===== config.mk =====
export PLATFORM = asap7
export DESIGN_NAME = decode_stage
export DESIGN_NICKNAME = d
export VERILOG_FILES = /design/src/rtl/decode_pkg.sv /design/src/rtl/decode_stage_field_decoder.sv /design/src/rtl/decode_stage.sv
export SDC_FILE = /design/constraint.sdc
export NUM_CORES = 1
export LEC_CHECK = 0
export ABC_AREA = 1
export CORE_UTILIZATION = 55
export CORNER = TC
export DETAILED_ROUTE_END_ITERATION = 8
export DONT_BUFFER_PORTS = 1
export GPL_TIMING_DRIVEN = 0
export PLACE_DENSITY = 0.73
export SETUP_SLACK_MARGIN = 20.0
export SLEW_MARGIN = 20
export SYNTH_ARGS = -nofsm -noshare
export SYNTH_HDL_FRONTEND = slang
export SYNTH_SLANG_ARGS = --single-unit

===== constraint.sdc =====
# times in ps, capacitances in fF
create_clock -name clk -period 700 [get_ports clk]
set_input_delay 210 -clock clk [delete_from_list [all_inputs] [get_ports clk]]
set_output_delay 210 -clock clk [all_outputs]
set_load 2 [all_outputs]

===== src/rtl/decode_pkg.sv =====
// Shared field widths, default load/store opcodes and the decoded-instruction
// bundle used by the decode stage and its field decoder.
package decode_pkg;

  localparam int OPCODE_W = 4;
  localparam int REG_W    = 3;
  localparam int FUNC_W   = 3;
  localparam int DATA_W   = 16;
  localparam int IMM_W    = REG_W + FUNC_W;
  localparam int INSTR_W  = OPCODE_W + 3 * REG_W + FUNC_W;

  localparam logic [OPCODE_W-1:0] DEF_LOAD_OPCODE  = 4'b1000;
  localparam logic [OPCODE_W-1:0] DEF_STORE_OPCODE = 4'b1001;

  typedef struct packed {
    logic [OPCODE_W-1:0] opcode;
    logic [REG_W-1:0]    rs;
    logic [REG_W-1:0]    rt;
    logic [REG_W-1:0]    rd;
    logic [FUNC_W-1:0]   func;
    logic [DATA_W-1:0]   imm;
    logic                is_rtype;
    logic                is_load;
    logic [REG_W-1:0]    dest;
    logic                writes_reg;
  } decoded_t;

endpackage


===== src/rtl/decode_stage_field_decoder.sv =====
// Combinational split of a raw instruction into its fields plus the
// classification flags the register-read stage needs.
module field_decoder
  import decode_pkg::*;
#(
  parameter logic [OPCODE_W-1:0] LOAD_OPCODE = DEF_LOAD_OPCODE
) (
  input  logic [INSTR_W-1:0] i_instr,
  output decoded_t           o_dec
);

  logic [OPCODE_W-1:0] w_opcode;
  logic [REG_W-1:0]    w_rt;
  logic [REG_W-1:0]    w_rd;
  logic [REG_W-1:0]    w_dest;
  logic                w_isRtype;
  logic                w_isLoad;

  assign w_opcode  = i_instr[INSTR_W-1 -: OPCODE_W];
  assign w_rt      = i_instr[INSTR_W-OPCODE_W-REG_W-1 -: REG_W];
  assign w_rd      = i_instr[INSTR_W-OPCODE_W-2*REG_W-1 -: REG_W];
  assign w_isRtype = (w_opcode == '0);
  assign w_isLoad  = (w_opcode == LOAD_OPCODE);
  // R-type writes rd; every other format names its target in rt.
  assign w_dest    = w_isRtype ? w_rd : w_rt;

  always_comb begin
    o_dec            = '0;
    o_dec.opcode     = w_opcode;
    o_dec.rs         = i_instr[INSTR_W-OPCODE_W-1 -: REG_W];
    o_dec.rt         = w_rt;
    o_dec.rd         = w_rd;
    o_dec.func       = i_instr[FUNC_W-1:0];
    o_dec.imm        = {{(DATA_W-IMM_W){i_instr[IMM_W-1]}}, i_instr[IMM_W-1:0]};
    o_dec.is_rtype   = w_isRtype;
    o_dec.is_load    = w_isLoad;
    o_dec.dest       = w_dest;
    o_dec.writes_reg = (w_isRtype | w_isLoad) & (w_dest != '0);
  end

endmodule


===== src/rtl/decode_stage.sv =====
// Registered decode stage: valid/ready on both sides, one-entry skid buffer,
// flush, load-use interlock and a count of decoded instructions handed on.
module decode_stage
  import decode_pkg::*;
#(
  parameter logic [OPCODE_W-1:0] LOAD_OPCODE  = DEF_LOAD_OPCODE,
  parameter logic [OPCODE_W-1:0] STORE_OPCODE = DEF_STORE_OPCODE,
  parameter int                  CNT_W        = 16
) (
  input  logic                clk,
  input  logic                reset,
  input  logic                flush,
  input  logic                in_valid,
  output logic                in_ready,
  input  logic [INSTR_W-1:0]  in_instr,
  output logic                out_valid,
  input  logic                out_ready,
  output logic [OPCODE_W-1:0] opcode,
  output logic [REG_W-1:0]    rs,
  output logic [REG_W-1:0]    rt,
  output logic [REG_W-1:0]    rd,
  output logic [FUNC_W-1:0]   func,
  output logic [DATA_W-1:0]   imm,
  output logic                is_rtype,
  output logic                is_load,
  output logic [REG_W-1:0]    dest,
  output logic                writes_reg,
  output logic                hazard,
  output logic [CNT_W-1:0]    decode_count
);

  decoded_t         w_in;
  decoded_t         r_out;
  decoded_t         r_skid;
  logic             r_outValid;
  logic             r_skidValid;
  logic [CNT_W-1:0] r_count;
  logic             w_inUsesRt;
  logic             w_hazard;
  logic             w_accept;
  logic             w_fire;

  field_decoder #(.LOAD_OPCODE(LOAD_OPCODE)) u_fieldDecoder (
    .i_instr (in_instr),
    .o_dec   (w_in)
  );

  assign w_inUsesRt = (w_in.opcode == '0) | (w_in.opcode == STORE_OPCODE);

  // Only the instruction in OUT is checked: a load still in SKID already
  // blocks input, and is checked once it advances.
  assign w_hazard = in_valid & r_outValid & r_out.is_load & (r_out.dest != '0) &
                    ((w_in.rs == r_out.dest) | (w_inUsesRt & (w_in.rt == r_out.dest)));

  assign in_ready = ~r_skidValid & ~w_hazard & ~flush;
  assign w_accept = in_valid & in_ready;
  assign w_fire   = r_outValid & out_ready;

  always_ff @(posedge clk) begin
    if (reset) begin
      r_outValid  <= 1'b0;
      r_skidValid <= 1'b0;
      r_count     <= '0;
      r_out       <= '0;
      r_skid      <= '0;
    end else begin
      if (w_fire) begin
        r_count <= r_count + 1'b1;
      end
      if (flush) begin
        r_outValid  <= 1'b0;
        r_skidValid <= 1'b0;
      end else begin
        // SKID and a new acceptance never coincide, since a full SKID drops in_ready.
        if (w_fire || !r_outValid) begin
          r_outValid <= r_skidValid | w_accept;
          if (r_skidValid) begin
            r_out       <= r_skid;
            r_skidValid <= 1'b0;
          end else if (w_accept) begin
            r_out <= w_in;
          end
        end
        if (w_accept && r_outValid && !out_ready) begin
          r_skid      <= w_in;
          r_skidValid <= 1'b1;
        end
      end
    end
  end

  assign out_valid    = r_outValid;
  assign opcode       = r_out.opcode;
  assign rs           = r_out.rs;
  assign rt           = r_out.rt;
  assign rd           = r_out.rd;
  assign func         = r_out.func;
  assign imm          = r_out.imm;
  assign is_rtype     = r_out.is_rtype;
  assign is_load      = r_out.is_load;
  assign dest         = r_out.dest;
  assign writes_reg   = r_out.writes_reg;
  assign hazard       = w_hazard;
  assign decode_count = r_count;

endmodule


# After elaboration in Yosys (flattened, before gate mapping)
# Cells that the tools add are included.
[op_classes] n_addsub=1 n_reduce_logical=13 n_bitwise=17 n_eq_ne=4 muxes=5
[ops] cell="$mux W38" n=2
[ops] cell="$add A16 B1 Y16 const B" n=1
[ops] cell="$and A1 B1 Y1" n=10
[ops] cell="$eq A4 B4 Y1 const B" n=2
[ops] cell="$eq A3 B3 Y1" n=2
[ops] cell="$reduce_bool A3 Y1" n=2
[ops] cell="$logic_not A4 Y1" n=1
[ops] cell="$or A1 B1 Y1" n=4
[ops] cell="$reduce_bool A2 Y1" n=2
[ops] cell="$mux W3" n=1
[ops] cell="$not A1 Y1" n=3
[ops] cell="$reduce_and A3 Y1" n=1
[ops] cell="$logic_and A1 B1 Y1" n=2
[ops] cell="$logic_not A1 Y1" n=2
[ops] cell="$mux W1" n=2
[ops] cell="$reduce_and A2 Y1" n=1
[ops] cell="$reduce_or A2 Y1" n=1
[ops] cell="$logic_or A1 B1 Y1" n=1
[totals] input_bits=21 word_cells=63 output_inout_bits=57 register_bits=84

# Logic depth before layout (Yosys ltp)
# Gate-level depths: netlist of run 1.
[logic_depth] ltp_word=12 ltp_mapped=10 mapped_depth_nobuf=10

# Cells and area by module
# Synthesis of run 1 repeated with hierarchy kept, for this count alone.
[hier_totals] hier_cells=611 hier_area_um2=75.758
[modules_own_cells] module="decode_stage" seq_area_each_um2=27.410 instances=1 cells_per_inst=555 area_each_um2=70.975
[modules_own_cells] module="field_decoder" seq_area_each_um2=0.000 instances=1 cells_per_inst=56 area_each_um2=4.782

# Least setup slack after synthesis of run 1
# OpenSTA, ideal clock, no wires.
[synth_timing] kind="in2out" start="input in_instr[15]" end="output in_ready" arrival_ps=317.7 n_path_buf=0 stages=6 required_time_ps=490.0 path_slack_ps=172.3 path_cell_list="NOR2x1 -> NAND2x2 -> OAI21x1 -> INVx1 -> OAI21x1 -> AOI21x1"
[synth_via] elab_chain_cells=8 word_cells_on_any_way=9 classes_between="eq/ne: 1; bitwise: 7; reduce/logical: 1"
[synth_rtl] item="start, declared" line_no="decode_stage.sv:15" rtl="input logic [INSTR_W-1:0] in_instr,"
[synth_rtl] item="$eq A4 B4 Y1 / $logic_not A4 Y1 (equally long branches)" line_no="decode_stage.sv:48" rtl="assign w_inUsesRt = (w_in.opcode == '0) | (w_in.opcode == STORE_OPCODE);"
[synth_rtl] item="$or A1 B1 Y1 *" line_no="decode_stage.sv:48"
[synth_rtl] item="$and A1 B1 Y1 *" line_no="decode_stage.sv:53" rtl="((w_in.rs == r_out.dest) | (w_inUsesRt & (w_in.rt == r_out.dest)));"
[synth_rtl] item="$or A1 B1 Y1 *" line_no="decode_stage.sv:53"
[synth_rtl] item="$and A1 B1 Y1 *" line_no="decode_stage.sv:52" rtl="assign w_hazard = in_valid & r_outValid & r_out.is_load & (r_out.dest != '0) &"
[synth_rtl] item="$not A1 Y1 *" line_no="decode_stage.sv:55" rtl="assign in_ready = ~r_skidValid & ~w_hazard & ~flush;"
[synth_rtl] item="$and A1 B1 Y1 * (2 in series)" line_no="decode_stage.sv:55"
[synth_rtl] item="end, declared" line_no="decode_stage.sv:14" rtl="output logic in_ready,"
# Every way passes the cells marked *; elsewhere a longest branch is shown, timed or not.

# Final worst setup path of run 1
# Ends and elaborated chain as after synthesis.

==> results.json, run 1 <==
{
  "post-cts-setup-buffer-count": 0,
  "worstSetupStartpoint": "in_instr[15]",
  "fin_hold_ws_ps": 63.5,
  "startpoint_type": "primary input",
  "reg2regPathDepth": 9,
  "antenna_left": 0,
  "synth.avg_cell_area_sq_um": 0.123,
  "drive_gt1_share_pct": 20.2,
  "final_nets": 477,
  "top_register": "r_skid",
  "cts_tree": "done",
  "die_area_sq_um": 143,
  "endpoint_kind": "output port",
  "pwr-share-seq_pct": 54.1,
  "setup_viol": 0,
  "die_w_microns": 12.0,
  "dpl.hpwl_microns": 813,
  "synth_warnings": 1,
  "grt_setup_unrepaired": "no",
  "hold_path.class": "register to register",
  "via_per_inst": 6.56,
  "synthXorXnorAreaFrac_pct": 1.76,
  "crit_fanout": 5,
  "critPathKind": "primary input to output port",
  "maxSlewHeadroom_pct": 70.6,
  "synth.net_count": 466,
  "swShare_pct": 27.4,
  "clkPwrFrac_pct": 32.2,
  "intPower_uw": 144,
  "clk_pin_slew_ps": 29,
  "cap_violations": 0,
  "synth-seq-cells": 62,
  "post-route-period-util_pct": 77.2,
  "power.share.combinational_pct": 13.8,
  "grt_start_max_net_pins": 14,
  "wl_mm": 1.01,
  "root_buffer": "BUFx2",
  "synth-seq-area-share_pct": 33.1,
  "run_status": "finished clean",
  "io_buffers": 0,
  "worstMarginPinSlew_ps": 94.2,
  "vdd_drop_max_v": 0.00108,
  "core_area_sq_um": 96.6,
  "synth_comb_area_leader": "simple AND/OR/NAND/NOR gates",
  "largest_reg_flops": 22,
  "firstDrtPassIters": 4,
  "yosys-top-cells-count": "DFFHQNx1 (62), INVx1 (59), NOR2x1 (59)",
  "cts_hold_buffers": 0,
  "gp_congestion": 0.584,
  "period_needed_ps": 540,
  "htreeDepth": 3,
  "synthAdderAreaFrac_pct": 0,
  "synth_most_common_cell": "DFFHQNx1",
  "hold_depth": 2,
  "vias": 3489,
  "grt_pass1_vias": 3295,
  "synth_area_leader_cell": "DFFHQNx1",
  "reg2reg_from": "dest[2]",
  "yosys.area.top_type_share_pct": 33.1,
  "cts_inserted_buffers": 9,
  "slew_viol_final": 0,
  "yosys-top-cells-area": "DFFHQNx1 (33%), OAI21x1 (11%), NOR2x1 (9.4%), NAND3x1 (8.8%), AOI21x1 (7.3%)",
  "io_pins": 78,
  "synth_compound_area_share_pct": 23.6,
  "initial_core_util_pct": 56.6,
  "synthArstFlopShare_pct": 0,
  "cts_max_path_buffers": 2,
  "drc": 0,
  "critPathArrivalTime_ps": 330,
  "row_count": 36,
  "ys_dominant_reg_cell": "DFFHQNx1",
  "powerDensity_nw_per_um2": 3410,
  "antenna_cells": 0,
  "detail_route.wl_per_cell_microns": 1.89,
  "clock_sinks": 62,
  "cts-resized-gates": 0,
  "synth_area_sq_um": 54.7,
  "grt_usage_pct": 9.00,
  "yosys.area_share.simple_pct": 30.6,
  "yosysUniqueCellTypes": 27,
  "overflow": 0,
  "synth_cells": 445,
  "die_h_microns": 12.0,
  "hold_violations": 0,
  "syn_to_final_growth_pct": 6.24,
  "insertion_delay_ps": 62,
  "fmax_ghz": 1.85,
  "skew_ps": 5.09,
  "crit_required_ps": 490,
  "tns_ps": 0,
  "initialDrtViolationCount": 66,
  "p_sw_uw": 54.2,
  "power_leakage_nw": 47.3,
  "worstHoldStart": "decode_count[12]",
  "grt_pass1_wl_mm": 1.58
}
## worst paths after layout
kind,end,slack (ps)
setup / recovery,in_ready,160
hold / removal,decode_count[12],64
setup reg to reg,r_skid[31],381
hold reg to reg,decode_count[12],64
## logic make-up after synthesis
kind of cell	count (synthesis)
buffers and inverters	101
XOR/XNOR	6
AND/OR/NAND/NOR	160
AO/OA/AOI/OAI	116
flip-flops	62
## layer usage
| layer | part of all wire (%) | global-route usage (%) | vias up | wire length (microns) |
|---|---|---|---|---|
| M4 | 11 | 3.48 | 68 | 106 |
| M7 | 0 | 0 | - | 0 |
| M5 | 7.1 | 4.62 | 0 | 72 |
| M2 | 40 | 21.1 | 1791 | 407 |
| M3 | 42 | 15.5 | 187 | 421 |
| M6 | 0 | 0 | 0 | 0 |
| M1 | - | - | 1443 | - |
## cells in the final DEF (no fill, tap or decap), types with 2 or more instances in the layout
cell	instances
BUFx4f	2
AO32x1	2
OR4x1	2
AND4x1	3
DFFHQNx1	62
XOR2x2	6
BUFx8	2
AND2x2	24
NOR2x1	59
INVx1	59
NAND3x1	30
NOR3x1	5
OA211x2	2
BUFx3	5
OR3x1	2
BUFx2	41
AOI21x1	34
NAND2x1	17
BUFx6f	2
AO21x1	24
INVx2	4
AND3x1	15
OAI21x1	52
## stage by stage
stage	worst slack (ps)	instance area (sq um)	power [mW]	utilization [%]	std cells
finish	160	58.1	0.198	60.1	532
global route	151	58.1	0.204	60.1	532
CTS	158	58.1	0.199	60.1	532
detailed placement	158	56.8	0.139	58.8	517
global placement	161	56.8	0.139	58.8	517
floorplan	172	54.7	0.136	-	445
## critical path, stage by stage
cell and delay, ps:
NOR2x1 18, NAND2x2 26, OAI21x1 20, INVx1 14, OAI21x1 12, AOI21x1 30
## layout make-up
| class | instances | area (sq um) |
|---|---|---|
| plain buffers | 38 | 3.19 |
| clock buffers | 15 | 1.31 |
| fillers | 559 | 38.5 |
| inverters | 63 | 2.81 |
| multi-input cells | 282 | 30.6 |
| flip-flops and latches | 62 | 18.1 |
| well taps | 72 | 2.10 |
## power groups by stage
stage	logic (mW)	clock network, mW	registers, mW
after floorplan	0.0248	0	0.112
after global placement	0.0272	0	0.112
after detailed placement	0.0274	0	0.112
after CTS	0.0274	0.0644	0.107
after global routing	0.0286	0.0678	0.107
final	0.0273	0.0637	0.107
(Power assumes the default switching activity.)
==> run 2, diff against run 1 <==
- ABC_AREA: 1 -> 0
- PLACE_DENSITY: 0.73 -> 0.76
- clock period: 700 -> 462 ps (I/O delays scaled with it)
==> run 2 against run 1 <==
First-iteration DRC count up 110%. Total power rose by 67%. Global-route usage is 0.48 points higher. Routed wire length grew 5.4%. Synthesized area down 6.9%. Die area is 5.8% lower. Non-clock buffer count increased by 13. Combinational power grew 52%. Sequential share of layout area increased by 1.6 points.
==> results.json, run 2 <==
{
  "run_status": "finished clean",
  "synth-seq-area-share_pct": 35.5,
  "initialDrtViolationCount": 137,
  "pwr-share-seq_pct": 50.1,
  "synthArstFlopShare_pct": 0,
  "initial_core_util_pct": 56.3,
  "swShare_pct": 25.0,
  "p_sw_uw": 82.7,
  "grt_start_max_net_pins": 13,
  "skew_ps": 5.32,
  "antenna_left": 0,
  "overflow": 0,
  "clk_pin_slew_ps": 32,
  "crit_required_ps": 323,
  "tns_ps": 0,
  "htreeDepth": 3,
  "fin_hold_ws_ps": 59.4,
  "die_w_microns": 11.6,
  "clkPwrFrac_pct": 37.4,
  "critPathArrivalTime_ps": 292,
  "intPower_uw": 248,
  "vias": 3743,
  "synth.net_count": 443,
  "synth_cells": 422,
  "cts_tree": "done",
  "syn_to_final_growth_pct": 8.68,
  "slew_viol_final": 0,
  "dpl.hpwl_microns": 795,
  "power.share.combinational_pct": 12.5,
  "final_nets": 459,
  "cp.buffers_inverters": 3,
  "yosys.area.top_type_share_pct": 35.5,
  "power_leakage_nw": 52.1,
  "power_uw": 331,
  "antenna_cells": 0,
  "gp_congestion": 0.554,
  "cts_inserted_buffers": 9,
  "largest_reg_flops": 22,
  "grt_setup_unrepaired": "no",
  "ys_dominant_reg_cell": "DFFHQNx1",
  "synth_area_sq_um": 50.9,
  "cap_violations": 0,
  "cpMaxStageDelayCell": "DFFHQNx2",
  "final_util_pct": 61.2,
  "grt_pass1_vias": 3402,
  "synth_most_common_cell": "INVx1",
  "synth_area_leader_cell": "DFFHQNx1",
  "wl_mm": 1.06,
  "placed_cells": 492,
  "drive_gt1_share_pct": 36.4,
  "grt_pass1_wl_mm": 1.65,
  "yosysUniqueCellTypes": 31,
  "yosys-top-cells-area": "DFFHQNx1 (36%), OA211x2 (14%), INVx1 (5.8%), OR3x1 (5.3%), BUFx2 (5.2%)",
  "die_area_sq_um": 135,
  "critPathTopFamily": "flip-flops",
  "via_per_inst": 7.31,
  "insertion_delay_ps": 62,
  "top_register": "r_skid",
  "yosys-top-cells-count": "INVx1 (68), DFFHQNx1 (62), OA211x2 (61)",
  "hold_path.class": "register to register",
  "period_needed_ps": 431,
  "die_h_microns": 11.6,
  "io_pins": 78,
  "crit_fanout": 5,
  "powerDensity_nw_per_um2": 5980,
  "root_buffer": "BUFx2",
  "drc": 0,
  "worstMarginPinSlew_ps": 84.0,
  "post-route-period-util_pct": 93.3,
  "startpoint_type": "register",
  "vdd_drop_max_v": 0.00234,
  "final_cell_mix": "INVx1 (67), OA211x2 (61), DFFHQNx1 (60)",
  "synth_warnings": 1,
  "endpoint_kind": "output port",
  "clock_sinks": 62,
  "final_common_cell": "INVx1",
  "stdcell_count": 512,
  "maxSlewHeadroom_pct": 73.7,
  "setup_viol": 0,
  "slowest_delay_ps": 81,
  "firstDrtPassIters": 4,
  "crit_chain": "XOR2x2 -> AND3x1 -> AO221x1 -> BUFx6f -> BUFx12f -> INVx3",
  "grt_usage_pct": 9.48,
  "core_area_sq_um": 90.3,
  "detail_route.wl_per_cell_microns": 2.07,
  "fmax_ghz": 2.32,
  "critPathKind": "register to output port",
  "synth.avg_cell_area_sq_um": 0.121,
  "io_buffers": 0,
  "synth-seq-cells": 62,
  "row_count": 35,
  "cts_max_path_buffers": 2,
  "hold_violations": 0
}
==> run 2: what timing repair did <==
item                       in CTS  in global routing
setup buffers                   1                  4
setup endpoints to repair       1                  1
hold buffers                    0                  0
gates resized for setup         2                  3
pin swaps                       2                  4
==> run 2: worst register-to-register path, delay by kind of cell (launching register included) <==
| kind | cells | stage delay (ps) |
|---|---|---|
| AO/OA/AOI/OAI | 2 | 69 |
| XOR/XNOR | 1 | 36 |
| buffers and inverters | 3 | 74 |
| flip-flops | 1 | 81 |
| AND/OR/NAND/NOR | 2 | 57 |
==> run 2: final cells by class <==
| cell class | instances | area (sq um) |
|---|---|---|
| Fill cell | 496 | 35.0 |
| Multi-Input combinational cell | 246 | 25.9 |
| Sequential cell | 62 | 18.1 |
| Buffer | 46 | 4.08 |
| Inverter | 68 | 3.00 |
| Tap cell | 70 | 2.04 |
| Clock buffer | 14 | 1.69 |
| Timing Repair Buffer | 5 | 0.437 |
| Clock inverter | 1 | 0.0729 |
==> run 2: metal layers <==
| layer | routed length, microns | track usage (%) | vias up |
|---|---|---|---|
| M6 | 0 | 0 | 0 |
| M3 | 465 | 17.2 | 284 |
| M4 | 140 | 3.25 | 56 |
| M1 | - | - | 1441 |
| M5 | 66 | 4.53 | 0 |
| M7 | 0 | 0 | - |
| M2 | 389 | 21.8 | 1962 |
==> run 2: kinds of logic (layout without fill, tap and decap cells) <==
| family | Yosys count | in the layout | share of synthesized area, % |
|---|---|---|---|
| xor+xnor | 12 | 12 | 3.81 |
| buf+inv | 114 | 134 | 13.9 |
| flops | 62 | 62 | 35.5 |
| simple gates | 126 | 126 | 22.4 |
| compound gates | 108 | 108 | 24.4 |
==> run 2: power by group through the flow <==
| stage | combinational [mW] | sequential (mW) | clock (mW) |
|---|---|---|---|
| detailed placement | 0.0398 | 0.173 | 0 |
| global route | 0.0433 | 0.166 | 0.130 |
| global placement | 0.0396 | 0.172 | 0 |
| finish | 0.0414 | 0.165 | 0.124 |
| CTS | 0.0401 | 0.166 | 0.124 |
| floorplan | 0.0357 | 0.172 | 0 |
==> run 2: path summary, 6_finish.rpt <==
check | start | end | slack [ps] | cells past startpoint
setup / recovery | dest[0] | in_ready | 31 | 6
hold / removal | decode_count[7] | decode_count[7] | 59 | 1
setup reg to reg | dest[0] | r_skid[22] | 143 | 8
hold reg to reg | decode_count[7] | decode_count[7] | 59 | 1
==> run 2: metrics by stage <==
stage / setup WS (ps) / area [sq um]
2_1_floorplan: 41.0 / 50.9
3_5_place_dp: 28.9 / 52.9
5_1_grt: 20.2 / 55.3
3_3_place_gp: 29.0 / 52.9
4_1_cts: 21.0 / 54.8
6_report: 31.1 / 55.3
